===== config.mk =====
export PLATFORM = asap7
export DESIGN_NAME = dmem_write_buffer
export DESIGN_NICKNAME = d
export VERILOG_FILES = /design/src/rtl/dmem_write_buffer.sv
export SDC_FILE = /design/constraint.sdc
export NUM_CORES = 1
export LEC_CHECK = 0
export BUFFER_PORTS_ARGS = -buffer_cell BUFx2_ASAP7_75t_R
export CAP_MARGIN = 20
export CORE_AREA = 1 1 23.7 23.9
export CORNER = WC
export DETAILED_ROUTE_END_ITERATION = 8
export DIE_AREA = 0 0 24.7 24.9
export PLACE_DENSITY_LB_ADDON = 0.2
export SETUP_SLACK_MARGIN = 20.0
export SYNTH_ARGS = -nofsm -noshare
export SYNTH_HDL_FRONTEND = slang
export SYNTH_SLANG_ARGS = --single-unit

===== constraint.sdc =====
# times in ps, capacitances in fF
create_clock -name CLOCK -period 970 [get_ports CLOCK]
set_clock_uncertainty 20 [all_clocks]
set_input_delay 97 -clock CLOCK [delete_from_list [all_inputs] [get_ports CLOCK]]
set_output_delay 97 -clock CLOCK [all_outputs]
set_load 1 [all_outputs]

===== src/rtl/dmem_write_buffer.sv =====
// rtl/dmem_write_buffer.sv - store buffer between the CPU data port and Data_Memory
// Stores queue in a circular FIFO and drain whenever no load holds the memory port.
module dmem_write_buffer #(
  parameter int DEPTH  = 4,
  parameter int ADDR_W = 32,
  parameter int DATA_W = 32
) (
  input  logic              CLOCK,
  input  logic              RESET,
  input  logic [ADDR_W-1:0] cpu_addr,
  input  logic [DATA_W-1:0] cpu_wdata,
  input  logic              cpu_memwrite,
  input  logic              cpu_memread,
  output logic [DATA_W-1:0] cpu_rdata,
  output logic              cpu_stall,
  output logic [ADDR_W-1:0] mem_addr,
  output logic [DATA_W-1:0] mem_wdata,
  output logic              mem_memwrite,
  output logic              mem_memread,
  input  logic [DATA_W-1:0] mem_rdata,
  output logic              buf_empty
);

  localparam int PTR_W = $clog2(DEPTH);
  localparam int CNT_W = PTR_W + 1;

  logic [ADDR_W-1:0] r_addr [DEPTH];
  logic [DATA_W-1:0] r_data [DEPTH];
  logic [PTR_W-1:0]  r_head;
  logic [PTR_W-1:0]  r_tail;
  logic [CNT_W-1:0]  r_count;

  logic              w_full;
  logic              w_nonempty;
  logic              w_push;
  logic              w_drain;
  logic              w_fwd_hit;
  logic [DATA_W-1:0] w_fwd_data;

  assign w_full     = (r_count == CNT_W'(DEPTH));
  assign w_nonempty = (r_count != '0);
  // A full buffer refuses the push even if it drains this cycle.
  assign w_push     = RESET && cpu_memwrite && !w_full;
  assign w_drain    = RESET && !cpu_memread && w_nonempty;

  always_ff @(posedge CLOCK or negedge RESET) begin
    if (!RESET) begin
      r_head  <= '0;
      r_tail  <= '0;
      r_count <= '0;
    end else begin
      if (w_push)
        r_tail <= r_tail + 1'b1;
      if (w_drain)
        r_head <= r_head + 1'b1;
      if (w_push && !w_drain)
        r_count <= r_count + 1'b1;
      else if (!w_push && w_drain)
        r_count <= r_count - 1'b1;
    end
  end

  always_ff @(posedge CLOCK) begin
    if (w_push) begin
      r_addr[r_tail] <= cpu_addr;
      r_data[r_tail] <= cpu_wdata;
    end
  end

  // Oldest to youngest, so the last hit is the youngest matching store.
  // The head entry still matches in the cycle it drains.
  always_comb begin
    w_fwd_hit  = 1'b0;
    w_fwd_data = '0;
    for (int i = 0; i < DEPTH; i++) begin
      if ((CNT_W'(i) < r_count) && (r_addr[r_head + PTR_W'(i)] == cpu_addr)) begin
        w_fwd_hit  = 1'b1;
        w_fwd_data = r_data[r_head + PTR_W'(i)];
      end
    end
  end

  assign cpu_rdata    = w_fwd_hit ? w_fwd_data : mem_rdata;
  assign cpu_stall    = RESET && cpu_memwrite && w_full;
  assign buf_empty    = !w_nonempty;
  assign mem_memread  = RESET && cpu_memread;
  assign mem_memwrite = w_drain;
  assign mem_addr     = w_drain ? r_addr[r_head] : cpu_addr;
  assign mem_wdata    = w_drain ? r_data[r_head] : '0;

endmodule


===== asap7_excerpts/config.mk =====
# Excerpt of asap7/config.mk
# A value set with ?= is a default, which the design's own settings replace.
export DONT_USE_CELLS          = *x1p*_ASAP7* *xp*_ASAP7*
export DONT_USE_CELLS          += SDF* ICG*
export MIN_ROUTING_LAYER       ?= M2
export MIN_CLK_ROUTING_LAYER   ?= M4
export MAX_ROUTING_LAYER       ?= M7

===== asap7_excerpts/tech.lef =====
# Excerpt of asap7/lef/asap7_tech_1x_201209.lef
LAYER M1
  TYPE ROUTING ;
  DIRECTION VERTICAL ;
  PITCH 0.036 ;
  WIDTH 0.018 ;
END M1
LAYER M2
  TYPE ROUTING ;
  DIRECTION HORIZONTAL ;
  WIDTH 0.018 ;
  PITCH 0.045 0.036 ;
END M2
LAYER M3
  TYPE ROUTING ;
  DIRECTION VERTICAL ;
  PITCH 0.036 ;
  WIDTH 0.018 ;
END M3
LAYER M4
  TYPE ROUTING ;
  DIRECTION HORIZONTAL ;
  PITCH 0.048 ;
  WIDTH 0.024 ;
END M4
LAYER M5
  TYPE ROUTING ;
  DIRECTION VERTICAL ;
  PITCH 0.048 ;
  WIDTH 0.024 ;
END M5
LAYER M6
  TYPE ROUTING ;
  DIRECTION HORIZONTAL ;
  PITCH 0.064 ;
  WIDTH 0.032 ;
END M6
LAYER M7
  TYPE ROUTING ;
  DIRECTION VERTICAL ;
  PITCH 0.064 ;
  WIDTH 0.032 ;
  TYPE ROUTING ;
  DIRECTION VERTICAL ;
END M7
# Excerpt of asap7/lef/asap7sc7p5t_28_R_1x_220121a.lef
SITE asap7sc7p5t
  CLASS CORE ;
  SIZE 0.054 BY 0.270 ;
END asap7sc7p5t

===== asap7_excerpts/setRC.tcl =====
# Excerpt of asap7/setRC.tcl
# kohm/um and fF/um, for estimates until the routed wires are extracted.
set_layer_rc -layer M2 -resistance 4.62311E-02 -capacitance 1.84542E-01
set_layer_rc -layer M3 -resistance 3.63251E-02 -capacitance 1.53955E-01
set_layer_rc -layer M4 -resistance 2.03083E-02 -capacitance 1.89434E-01
set_layer_rc -layer M5 -resistance 1.93005E-02 -capacitance 1.71593E-01
set_layer_rc -layer M6 -resistance 1.18619E-02 -capacitance 1.76146E-01
set_layer_rc -layer M7 -resistance 1.25311E-02 -capacitance 1.47030E-01
set_wire_rc -signal -resistance 3.23151E-02 -capacitance 1.73323E-01
set_wire_rc -clock -resistance 5.13971E-02 -capacitance 1.44549E-01

===== asap7_excerpts/cells.lib =====
/* Excerpt of the cell library that the flow read, with its values unchanged. It holds, for a
   selection of cell families, the type with the most instances after synthesis of run 1. Some cells
   of the worst setup path after layout of run 1 are included. Delay tables are given for some arcs
   of that path, cut to the rows and columns near its slews and loads. Of an arc's conditions, only
   those that set its delay on the path are kept. The other tables are samples, cut to their first
   index points. Units and nominal conditions, the same in each file, are given once. Everything
   else is left out. */
/* asap7/lib/NLDM/asap7sc7p5t_AO_RVT_SS_nldm_211120.lib.gz */
library (asap7sc7p5t_AO_RVT_SS_nldm_211120) {
  delay_model : table_lookup;
  capacitive_load_unit (1,ff);
  leakage_power_unit : "1pW";
  time_unit : "1ps";
  voltage_unit : "1V";
  nom_temperature : 100;
  nom_voltage : 0.63;
  operating_conditions (PVT_0P63V_100C) {
    process : 1;
    temperature : 100;
    voltage : 0.63;
  }
  lu_table_template (delay_template_7x7_x1) {
    variable_1 : input_net_transition;
    variable_2 : total_output_net_capacitance;
  }
  power_lut_template (power_template_7x7_x1) {
    variable_1 : input_transition_time;
    variable_2 : total_output_net_capacitance;
  }
  cell (AO21x1_ASAP7_75t_R) {
    area : 0.08748;
    leakage_power () {
      value : 1595.57;
    }
    pin (Y) {
      direction : output;
      function : "(A1 * A2) + (B)";
      internal_power () {
        related_pin : "B";
        when : "(!A1 * !A2)";
        rise_power (power_template_7x7_x1) {
          index_1 ("5, 10, 20");
          index_2 ("0.72, 1.44");
          values ( \
            "0.0825674, 0.085276", \
            "0.0801757, 0.0829891", \
            "0.0757783, 0.0782676" \
          );
        }
      }
    }
    pin (A1) {
      direction : input;
      capacitance : 0.514506;
    }
    pin (A2) {
      direction : input;
      capacitance : 0.528252;
    }
    pin (B) {
      direction : input;
      capacitance : 0.529141;
    }
  }
  cell (AO32x1_ASAP7_75t_R) {
    area : 0.11664;
    pin (Y) {
      direction : output;
      function : "(A1 * A2 * A3) + (B1 * B2)";
      timing () {
        related_pin : "B2";
        timing_sense : positive_unate;
        timing_type : combinational;
        when : "(A1 * A2 * !A3 * B1)";
        cell_fall (delay_template_7x7_x1) {
          index_1 ("5, 10, 20, 40");
          index_2 ("0.72, 1.44");
          values ( \
            "42.9323, 48.2336", \
            "44.4481, 49.647", \
            "47.0937, 52.4011", \
            "53.621, 58.9036" \
          );
        }
      }
    }
    pin (A1) {
      direction : input;
      capacitance : 0.466978;
    }
    pin (A2) {
      direction : input;
      capacitance : 0.382854;
    }
    pin (A3) {
      direction : input;
      capacitance : 0.431154;
    }
    pin (B1) {
      direction : input;
      capacitance : 0.415392;
    }
    pin (B2) {
      direction : input;
      capacitance : 0.373094;
    }
  }
}
/* asap7/lib/NLDM/asap7sc7p5t_SEQ_RVT_SS_nldm_220123.lib */
library (asap7sc7p5t_SEQ_RVT_SS_nldm_220123) {
  lu_table_template (delay_template_7x7) {
    variable_1 : input_net_transition;
    variable_2 : total_output_net_capacitance;
  }
  cell (DFFASRHQNx1_ASAP7_75t_R) {
    area : 0.37908;
    pin (QN) {
      direction : output;
      function : "IQN";
      timing () {
        related_pin : "CLK";
        timing_sense : non_unate;
        timing_type : rising_edge;
        cell_fall (delay_template_7x7) {
          index_1 ("20, 40");
          index_2 ("1.44, 2.88, 5.76");
          values ( \
            "95.2297, 109.433, 129.978", \
            "102.134, 116.347, 136.878" \
          );
        }
      }
    }
    pin (CLK) {
      direction : input;
      capacitance : 0.433982;
    }
    pin (D) {
      direction : input;
      capacitance : 0.527811;
    }
    pin (RESETN) {
      direction : input;
      capacitance : 0.704025;
    }
    pin (SETN) {
      direction : input;
      capacitance : 1.02641;
    }
    ff (IQN,IQNN) {
      clear : "!SETN";
      clocked_on : "CLK";
      next_state : "!D";
      preset : "!RESETN";
    }
  }
}
/* asap7/lib/NLDM/asap7sc7p5t_SIMPLE_RVT_SS_nldm_211120.lib.gz */
library (asap7sc7p5t_SIMPLE_RVT_SS_nldm_211120) {
  lu_table_template (delay_template_7x7_x1) {
    variable_1 : input_net_transition;
    variable_2 : total_output_net_capacitance;
  }
  power_lut_template (power_template_7x7_x1) {
    variable_1 : input_transition_time;
    variable_2 : total_output_net_capacitance;
  }
  cell (AND2x4_ASAP7_75t_R) {
    area : 0.1458;
    pin (Y) {
      direction : output;
      function : "(A * B)";
      timing () {
        related_pin : "B";
        timing_sense : positive_unate;
        timing_type : combinational;
        cell_fall (delay_template_7x7_x1) {
          index_1 ("20, 40, 80");
          index_2 ("2.88, 5.76, 11.52");
          values ( \
            "32.4194, 37.0414, 44.9391", \
            "39.4953, 43.9945, 51.88", \
            "50.3322, 55.2363, 63.3995" \
          );
        }
      }
    }
    pin (A) {
      direction : input;
      capacitance : 0.952813;
    }
    pin (B) {
      direction : input;
      capacitance : 0.914873;
    }
  }
  cell (NAND2x1_ASAP7_75t_R) {
    area : 0.08748;
    leakage_power () {
      value : 1019.9;
    }
    pin (Y) {
      direction : output;
      function : "(!A) + (!B)";
    }
    pin (A) {
      direction : input;
      capacitance : 0.924899;
    }
    pin (B) {
      direction : input;
      capacitance : 0.924444;
    }
  }
  cell (NOR2x1_ASAP7_75t_R) {
    area : 0.08748;
    leakage_power () {
      value : 1352.53;
    }
    pin (Y) {
      direction : output;
      function : "(!A * !B)";
      internal_power () {
        related_pin : "B";
        rise_power (power_template_7x7_x1) {
          index_1 ("5, 10");
          index_2 ("0.72, 1.44, 2.88");
          values ( \
            "0.179063, 0.181669, 0.1831", \
            "0.174262, 0.177388, 0.180003" \
          );
        }
      }
    }
    pin (A) {
      direction : input;
      capacitance : 0.940205;
    }
    pin (B) {
      direction : input;
      capacitance : 0.955654;
    }
  }
  cell (OR4x1_ASAP7_75t_R) {
    area : 0.10206;
    pin (Y) {
      direction : output;
      function : "(A) + (B) + (C) + (D)";
      timing () {
        related_pin : "A";
        timing_sense : positive_unate;
        timing_type : combinational;
        cell_fall (delay_template_7x7_x1) {
          index_1 ("20, 40");
          index_2 ("2.88, 5.76");
          values ( \
            "68.78, 85.5284", \
            "73.6193, 90.342" \
          );
        }
      }
    }
    pin (A) {
      direction : input;
      capacitance : 0.553988;
    }
    pin (B) {
      direction : input;
      capacitance : 0.50988;
    }
    pin (C) {
      direction : input;
      capacitance : 0.505853;
    }
    pin (D) {
      direction : input;
      capacitance : 0.524946;
    }
  }
}

; Yosys cells after proc, flatten, opt, wreduce, memory -nomap -nowiden
; Memory sizes are Yosys's and may differ from the RTL's.
; Index checks and enable logic that the tools add are counted.
[classes]
addsub = 6
magnitude_cmp = 4
n_eq_ne = 5
mux = 15
reduce_logical = 19
[ops]
columns = cell, count
row1 = $mux W32, 7
row2 = $eq A32 B32 Y1, 4
row3 = $logic_and A1 B1 Y1, 12
row4 = $lt A1 B3 Y1 const A, 2
row5 = $lt A2 B3 Y1 const A, 2
row6 = $mux W1, 6
row7 = $mux W3, 2
row8 = $logic_not A1 Y1, 5
row9 = $add A2 B1 Y2 const B, 2
row10 = $add A2 B2 Y2 const B, 2
row11 = $add A3 B1 Y3 const B, 1
row12 = $eq A3 B3 Y1 const B, 1
row13 = $reduce_bool A3 Y1, 1
row14 = $sub A3 B1 Y3 const B, 1
row15 = $reduce_bool A2 Y1, 1
[totals]
register_bits = 7
ram_bits = 256
input_bits = 100
wordCells = 54
mem_count = 2
[memory_table]
columns = name, depth, word_bits, rd, rd_ports_with_merged_regs, write_ports, line_no
row1 = r_addr, 4, 32, 4, 0, 1, 27  ; logic [ADDR_W-1:0] r_addr [DEPTH];
row2 = r_data, 4, 32, 4, 0, 1, 28  ; logic [DATA_W-1:0] r_data [DEPTH];

; Longest topological paths before layout
; Gate-level depths: netlist of run 1.
; An unclocked memory read counts as a cell.
[depth]
word_depth = 8
mapped_depth = 14

; Worst setup path after synthesis of run 1
; OpenSTA, ideal clock, no wires.
[synth_timing]
kind = register -> output
start = register r_head[0]
end = output cpu_rdata[0]
arrival_ps = 688.5
t_required_ps = 853.0
path_slack_ps = 164.5
stages_incl_launch_ff = 14
path_cell_list = DFFASRHQNx1 > BUFx6f > BUFx6f > BUFx2 > OA211x2 > AO21x1 > OR3x1 > OR4x1 > OR5x1 > OR4x1 > AND4x2 > BUFx3 > AND2x2 > OR3x1
[synth_via]
elab_chain_cells = 8
[synth_lines]
columns = element, line_no
row1 = "start, declared", 29  ; logic [PTR_W-1:0] r_head;
row2 = "start signal, assigned", 55  ; r_head <= r_head + 1'b1;
row3 = $add A2 B1 Y2 or $mem_v2 Z4 W32 (tied branches), n/a
row4 = $mem_v2 Z4 W32 or $eq A32 B32 Y1 (tied branches), n/a
row5 = $eq A32 B32 Y1 or $logic_and A1 B1 Y1 (tied branches), 76  ; if ((CNT_W'(i) < r_count) && (r_addr[r_head + PTR_W'(i)] == cpu_addr)) begin
row6 = "$logic_and A1 B1 Y1, or another cell as far along", 76
row7 = $mux W32 or $mux W1 (tied branches) (3 in series), 76
row8 = $mux W32 (*), 83  ; assign cpu_rdata = w_fwd_hit ? w_fwd_data : mem_rdata;
row9 = "end, declared", 14  ; output logic [DATA_W-1:0] cpu_rdata,
; Mark *: on every way between the ends. The rest lies on a longest branch, timed or not.

; Final worst setup path of run 1
[layout_timing]
start = register r_head[1]
end = output cpu_rdata[1]
; Same word-level chain as after synthesis.

; Use of the excerpt's cells after synthesis of run 1
[synth_cell_usage]
columns = cell_type, count, total_area_um2
row1 = AO21x1, 461, 40.328
row2 = NOR2x1, 345, 30.181
row3 = NAND2x1, 262, 22.920
row4 = OR4x1, 49, 5.001
row5 = DFFASRHQNx1, 7, 2.654
row6 = AO32x1, 7, 0.816
row7 = other types (36), 1679, 213.276
row8 = all cells, 2810, 315.176

; Worst setup path after layout of run 1, arc by arc
; With extracted wires. A load is pins plus wire; the timer also models wire resistance, so a delay can differ from the table's value at that load.
[layout_path_start]
kind = register -> output
launch_clk_at_ps = 121.4
[layout_arcs]
columns = cell_type, arc, edges, wire_delay_in_ps, input_slew_ps, load_cap_fF, cell_delay_ps, t_out_ps
row1 = DFFASRHQNx1, CLK->QN, rise->fall, 0.0, 22.8, 1.50, 96.8, 218.1
row2 = BUFx3, A->Y, fall->fall, 0.1, 45.2, 4.25, 44.4, 262.6
row3 = BUFx12f, A->Y, fall->fall, 0.3, 22.9, 40.57, 33.2, 296.2
row4 = BUFx3, A->Y, fall->fall, 39.4, 128.3, 6.41, 67.2, 402.8
row5 = AND2x2, A->Y, fall->fall, 0.4, 33.1, 1.24, 39.1, 442.3
row6 = AO32x1, B2->Y, fall->fall, 0.1, 15.7, 0.78, 46.3, 488.7
row7 = OR5x1, A->Y, fall->fall, 0.1, 19.4, 0.56, 59.2, 547.9
row8 = OR4x1, D->Y, fall->fall, 0.0, 23.8, 0.67, 59.9, 607.8
row9 = OR4x1, A->Y, fall->fall, 0.0, 21.4, 4.77, 79.5, 687.3
row10 = OR2x2, B->Y, fall->fall, 1.1, 66.4, 1.28, 50.9, 739.4
row11 = AND4x2, D->Y, fall->fall, 0.1, 18.1, 6.67, 46.0, 785.5
row12 = BUFx6f, A->Y, fall->fall, 0.9, 41.3, 10.57, 43.0, 829.4
row13 = AND2x4, B->Y, fall->fall, 3.4, 29.3, 0.69, 32.2, 865.0
row14 = OR3x1, C->Y, fall->fall, 0.1, 9.8, 0.95, 45.9, 911.0
row15 = BUFx3, A->Y, fall->fall, 0.1, 21.4, 1.17, 29.9, 941.0
[layout_capture]
arrival_ps = 941.1
t_required_ps = 853.0
path_slack_ps = -88.1

==> impl_metrics.yaml, run 1 <==
outcome:
  outcome: "complete, but fails checks"
  failed_checks: "setup timing"
power_and_ir_drop:
  ir_worst_vdd_mv: 2.42
  switching_share_pct: 41.3
  p_int_w: 0.00150
  clkPwrFrac_pct: 7.8
  power_w: 0.00256
  power_frac_seq_pct: 24.9
  combPwrFrac_pct: 67.3
  powerDensity_nw_per_um2: 7450
  switchingPower_w: 0.00106
  p_leak_nw: 4030
finish:
  layout_common_cells: "AO21x1, NOR2x1, BUFx2, NAND2x1, DFFHQNx1"
  layout_commonest_cell: "AO21x1"
  syn_to_final_growth_pct: 9.29
  nets: 3047
  drive_gt1_share_pct: 37.7
  stdcell_count: 3125
  antenna_cells: 0
  final_area_sq_um: 344
clock_network:
  clkTransAtPathRegs_ps: 24
  clockBufferDepth: 3
  cts_sinks: 263
  clock_latency_ps: 123
  htree_levels: 1
  root_buffer: "BUFx8"
  tritoncts: "done"
  cts_inserted_buffers: 17
floorplan:
  placementRows: 84
  ios: 200
  die_y_um: 24.9
  initial_core_util_pct: 61.4
  die-area_sq_um: 615
  die_width_um: 24.7
  core_area_sq_um: 513
worst_setup_path:
  r2r_end: "r_data[1][7]$_DFFE_PP_"
  rrSetupSlack_ps: 319
  critPathLaunchType: "register"
  end_kind: "primary output"
  cp_top_family: "simple AND/OR/NAND/NOR gates"
  slowest_delay_ps: 97
  required_ps: 853
  crit_chain: "BUFx3 > BUFx12f > BUFx3 > AND2x2 > AO32x1 > OR5x1 > OR4x1 > OR4x1 > OR2x2 > AND4x2 > BUFx6f > AND2x4 > OR3x1 > BUFx3"
  cp_common_cell: "BUFx3"
  slowest_stage: "DFFASRHQNx1"
  crit_buf_inv: 5
  crit_fanout: 52
  worst_ep_arrival_time_ps: 941
  path_class: "reg2out"
  ff2ff_path_depth: 7
  reg2reg_from: "r_count[1]$_DFFE_PN0P_"
sta:
  tightest_slew_ps: 310
  hold_viol_final: 0
  max_freq_ghz: 0.945
  fin_crit_ps: 1058
  fin_setup_tns_ps: -2690
  slew_headroom_pct: 3.10
  rsz0062_at_grt: "yes"
  drv_slew: 0
  setup_viol: 32
  layout_setup_ws_ps: -88.1
  finalCritPeriodShare_pct: 109
global_route:
  grt_pass1_wl_um: 12300
  grt_usage_pct: 15.5
  grt_max_degree: 89
  grt_pass1_vias: 22944
  grt.overflow.total: 0
placed_design:
  gp_congestion: 0.659
  dp_hpwl_um: 5580
  port_buffers: 199
  placed_cell_area_sq_um: 323
  placedCellCount: 3001
synthesis:
  ys_ff_latch: 263
  ys_warn_count: 1
  yosysSeqAreaShare_pct: 24.5
  avgSynthCellArea_sq_um: 0.112
  ys_types: 42
  netlist_instances: 2810
  syn_area_sq_um: 315
routing:
  route.layer.m2.wl_um: 2750
  wl_m3_um: 4050
  antenna_left: 0
  drtPass1Iterations: 6
  drc: 0
  avgRoutedWirePerCell_um: 2.62
  viasPerCell: 8.31
  routed-via-count: 25956
  first_iter_violations: 760
  routed_wl_um: 8200
  m4_length_um: 1050
hold_path:
  min_path_cells: 2
  holdCritPathClass: "in2reg"
  hp-start: "cpu_addr[13]"
  worstHoldEndpoint: "r_addr[3][13]$_DFFE_PP_"
job:
  max_cap_viol_count: 0
==> power by group through the flow <==
stage | sequential (W) | clock, W | combinational, W
4_1_cts | 0.000637 | 0.000200 | 0.00168
5_1_grt | 0.000648 | 0.000209 | 0.00179
6_report | 0.000639 | 0.000199 | 0.00173
2_1_floorplan | 0.000623 | 0 | 0.00143
3_5_place_dp | 0.000644 | 0 | 0.00160
3_3_place_gp | 0.000643 | 0 | 0.00158
==> layout make-up <==
| type | count | area [sq um] |
|---|---|---|
| fillers | 2688 | 169 |
| repair buffers | 367 | 34.6 |
| flip-flops and latches | 263 | 77.3 |
| clock buffers | 25 | 6.18 |
| well taps | 168 | 4.90 |
| repair inverters | 3 | 0.525 |
| clock inverters | 4 | 0.889 |
| inverters | 139 | 6.55 |
| tie cells | 7 | 0.306 |
| multi-input cells | 2149 | 213 |
==> sequential cells by signal, summed over array words and instances, names as in the netlist <==
| name | count |
|---|---|
| r_head | 2 |
| r_data | 128 |
| r_addr | 128 |
| r_count | 3 |
| r_tail | 2 |
==> cells in the mapped netlist (all sizes together) <==
master | number | area [sq um]
OR4 | 49 | 5.00
NAND3 | 1 | 0.160
AO22 | 14 | 1.84
OA33 | 5 | 0.729
OA22 | 1 | 0.146
AO21 | 461 | 40.3
AND4 | 5 | 0.525
NAND2 | 262 | 22.9
INV | 139 | 6.11
AOI21 | 68 | 7.93
AOI211 | 41 | 7.17
OA221 | 1 | 0.233
AO211 | 4 | 0.933
OA211 | 151 | 17.6
BUF | 258 | 19.3
OA21 | 208 | 21.2
DFFASRHQN | 7 | 2.65
AND3 | 24 | 2.10
NOR3 | 7 | 1.12
AO222 | 2 | 0.350
XNOR2 | 67 | 10.7
AND5 | 6 | 0.700
OR3 | 93 | 8.14
AO33 | 1 | 0.146
AO32 | 7 | 0.816
NOR2 | 346 | 30.3
XOR2 | 7 | 1.12
AOI22 | 3 | 0.437
OR5 | 13 | 1.52
AO221 | 3 | 0.437
OAI21 | 34 | 3.97
OAI22 | 10 | 1.46
OR2 | 9 | 0.787
DFFHQN | 256 | 74.6
TIEHI | 1 | 0.0437
AND2 | 246 | 21.5
==> timing repair <==
item | CTS | global route
hold endpoints to repair | 139 | 1
setup buffers | 33 | 8
cloned | 14 | 4
resized for setup | 139 | 23
pin swaps | 25 | 16
endpoints found under the setup margin | 32 | 32
hold buffers | 35 | 1
==> through the flow <==
stage | hold WS (ps) | setup slack [ps] | util (%)
floorplan | 48.8 | 164 | -
global placement | 83.6 | 33.1 | 63.0
detailed placement | 84.1 | 23.1 | 63.0
CTS | 0.167 | -63.7 | 66.7
global route | 0.198 | -106 | 67.1
finish | 4.42 | -88.1 | 67.1
==> logic make-up after synthesis <==
family	Yosys count	share of synthesized area [%]
and+or+nand+nor	1061	30.1
other	1	0.0139
DFF	263	24.5
buffers and inverters	397	8.05
xor gates and xnor gates	74	3.77
AOI/OAI and AO/OA	1014	33.6
==> routing by layer <==
metal / vias to the layer above / part of all wire [%] / track usage [%]
M6: 2 / 0.012 / 0
M7: - / 0.085 / 0
M3: 1912 / 49 / 32.8
M2: 13896 / 34 / 34.7
M5: 4 / 4.2 / 4.15
M1: 9881 / - / -
M4: 261 / 13 / 3.57
==> worst max-delay path by stage <==
stage | start | to | cells after the start
2_1_floorplan | r_head[0]$_DFFE_PN0P_ | cpu_rdata[0] | 13
3_3_place_gp | r_head[0]$_DFFE_PN0P_ | cpu_rdata[27] | 14
3_5_place_dp | r_head[0]$_DFFE_PN0P_ | cpu_rdata[27] | 14
4_1_cts | r_head[0]$_DFFE_PN0P_ | cpu_rdata[27] | 16
5_1_grt | r_head[1]$_DFFE_PN0P_ | cpu_rdata[27] | 14
6_report | r_head[1]$_DFFE_PN0P_ | cpu_rdata[1] | 14
No activity file was read; power rests on OpenSTA's default activity.
==> inputs of run 2 (changes only) <==
--- a/config.mk
+++ b/config.mk
@@ -9,6 +9,7 @@
 export CAP_MARGIN = 20
 export CORE_AREA = 1 1 23.7 23.9
 export CORNER = WC
+export CTS_BUF_LIST = BUFx8_ASAP7_75t_R
 export DETAILED_ROUTE_END_ITERATION = 8
 export DIE_AREA = 0 0 24.7 24.9
 export PLACE_DENSITY_LB_ADDON = 0.2
==> constraint.sdc (replaced) <==
# times in ps, capacitances in fF
create_clock -name CLOCK -period 1057 [get_ports CLOCK]
set_clock_uncertainty 20 [all_clocks]
set_input_delay 105.7 -clock CLOCK [delete_from_list [all_inputs] [get_ports CLOCK]]
set_output_delay 105.7 -clock CLOCK [all_outputs]
set_load 1 [all_outputs]
==> impl_metrics.yaml, run 2 (synthesis results as in run 1) <==
outcome:
  outcome: "complete, but fails checks"
  failed_checks: "setup timing"
routing:
  drc: 0
  antenna_left: 0
  routed_wl_um: 8090
  avgRoutedWirePerCell_um: 2.61
  viasPerCell: 8.33
  routed-via-count: 25778
  first_iter_violations: 646
  drtPass1Iterations: 7
worst_setup_path:
  crit_start: "r_head[0]$_DFFE_PN0P_"
  path_depth: 14
  rrSetupSlack_ps: 374
  crit_chain: "BUFx6f > BUFx12f > BUFx6f > NAND2x1 > OA211x2 > OR3x1 > AO222x2 > OR4x1 > OR4x2 > OR2x6 > AND4x2 > AND2x2 > OR3x1 > BUFx2"
  reg2reg_from: "r_count[1]$_DFFE_PN0P_"
  crit_buf_inv: 4
  critPathLaunchType: "register"
  slowest_stage: "OR4x2"
  worst_ep_arrival_time_ps: 936
  slowest_delay_ps: 104
  ff2ff_path_depth: 7
  crit_fanout: 10
  end_kind: "primary output"
  crit_end: "cpu_rdata[26]"
  cp_top_family: "simple AND/OR/NAND/NOR gates"
  path_class: "reg2out"
  required_ps: 931
  r2r_end: "r_addr[3][30]$_DFFE_PP_"
sta:
  hold_viol_final: 0
  slew_headroom_pct: 12.1
  tightest_slew_ps: 281
  max_freq_ghz: 0.942
  fin_crit_ps: 1062
  finalCritPeriodShare_pct: 100
  drv_slew: 0
  layout_setup_ws_ps: -5.03
  fin_hold_ws_ps: 5.34
  setup_viol: 10
  rsz0062_at_grt: "yes"
  fin_setup_tns_ps: -33.1
clock_network:
  clock_latency_ps: 122
  clkTransAtPathRegs_ps: 24
  tritoncts: "done"
  clockBufferDepth: 3
  htree_levels: 2
  cts_sinks: 263
  root_buffer: "BUFx8"
  cts_inserted_buffers: 36
placed_design:
  dp_hpwl_um: 5600
  port_buffers: 199
  gp_congestion: 0.655
power_and_ir_drop:
  ir_worst_vdd_mv: 2.36
  power_w: 0.00234
  p_leak_nw: 3960
  powerDensity_nw_per_um2: 6870
finish:
  reg_top3: "r_addr (128), r_data (128), r_count (3)"
  syn_to_final_growth_pct: 7.92
  layout_commonest_cell: "AO21x1"
  drive_gt1_share_pct: 36.9
  layout_common_cells: "AO21x1, NOR2x1, NAND2x1, DFFHQNx1, AND2x2"
  antenna_cells: 0
  final_util_pct: 66.3
  nets: 3004
floorplan:
  die_y_um: 24.9
  ios: 200
  placementRows: 84
  core_area_sq_um: 513
  die-area_sq_um: 615
  die_width_um: 24.7
  initial_core_util_pct: 61.4
global_route:
  grt_pass1_vias: 22621
  grt_usage_pct: 15.3
  grt_max_degree: 97
  grt.overflow.total: 0
  grt_pass1_wl_um: 12100
job:
  max_cap_viol_count: 0
hold_path:
  min_path_cells: 2
  holdCritPathClass: "in2reg"
## run 2: cell types whose count changed in the layout (fill, tap and decap cells not counted), moves of 6 or more
cell / previous run / this run
BUFx16f: 14 / 1
BUFx2: 260 / 224
BUFx3: 38 / 16
BUFx4f: 13 / 7
BUFx5: 3 / 10
BUFx6f: 34 / 25
BUFx8: 3 / 47
INVx3: 0 / 6
## run 2: worst min path at each step
stage,start,to
after floorplan,RESET,r_count[0]$_DFFE_PN0P_
after global placement,r_data[1][8]$_DFFE_PP_,r_data[1][8]$_DFFE_PP_
after detailed placement,r_data[1][1]$_DFFE_PP_,r_data[1][1]$_DFFE_PP_
after CTS,cpu_wdata[30],r_data[1][30]$_DFFE_PP_
after global routing,cpu_wdata[3],r_data[0][3]$_DFFE_PP_
final,cpu_wdata[5],r_data[0][5]$_DFFE_PP_
## run 2: per-layer routing
| metal | vias to the layer above | GRT usage (%) | wire length, um |
|---|---|---|---|
| M1 | 9818 | - | - |
| M2 | 13771 | 34.6 | 2830 |
| M3 | 1924 | 31.4 | 3900 |
| M4 | 251 | 3.63 | 1010 |
| M5 | 9 | 4.47 | 342 |
| M6 | 5 | 0.0305 | 2 |
| M7 | - | 0.155 | 9 |
## run 2: worst register-to-register path, stage by stage (launching register included)
cell         delay [ps]
DFFASRHQNx1         147
NAND2x1              55
OAI21x1              35
NOR2x1               32
AND2x2              122
BUFx5               140
NOR2x1               78
AO21x1               41
## run 2: through the flow
stage               setup WS (ps)  instances  area (sq um)
finish                      -5.03       3095           340
detailed placement           71.5       2984           321
global route                -14.3       3095           340
floorplan                     243       2816           315
global placement             80.7       2984           321
CTS                          20.0       3085           339
## run 2: power breakdown
group | total, W | internal (W) | switching [W]
registers | 0.000586 | 0.000457 | 0.000128
logic | 0.00155 | 0.000798 | 0.000744
clock network | 0.000205 | 0.000116 | 0.0000889
total | 0.00234 | 0.00137 | 0.000961
## run 2: what timing repair did
item / 4_1_cts / 5_1_grt
hold endpoints to repair: 7 / 15
resized for setup: 124 / 15
gates cloned: 15 / 2
setup buffers: 23 / 1
hold buffers: 2 / 7
pin swaps: 19 / 10
setup endpoints to repair: 32 / 32
## run 2: cell type report
| class | instances | area (sq um) |
|---|---|---|
| fill | 2804 | 173 |
| clock buffer | 45 | 7.87 |
| timing repair buffer | 303 | 28.4 |
| sequential | 263 | 77.3 |
| tap | 168 | 4.90 |
| tie | 7 | 0.306 |
| clock inverter | 16 | 0.991 |
| multi-input combinational | 2153 | 213 |
| timing repair inverter | 1 | 0.321 |
| inverter | 139 | 6.65 |
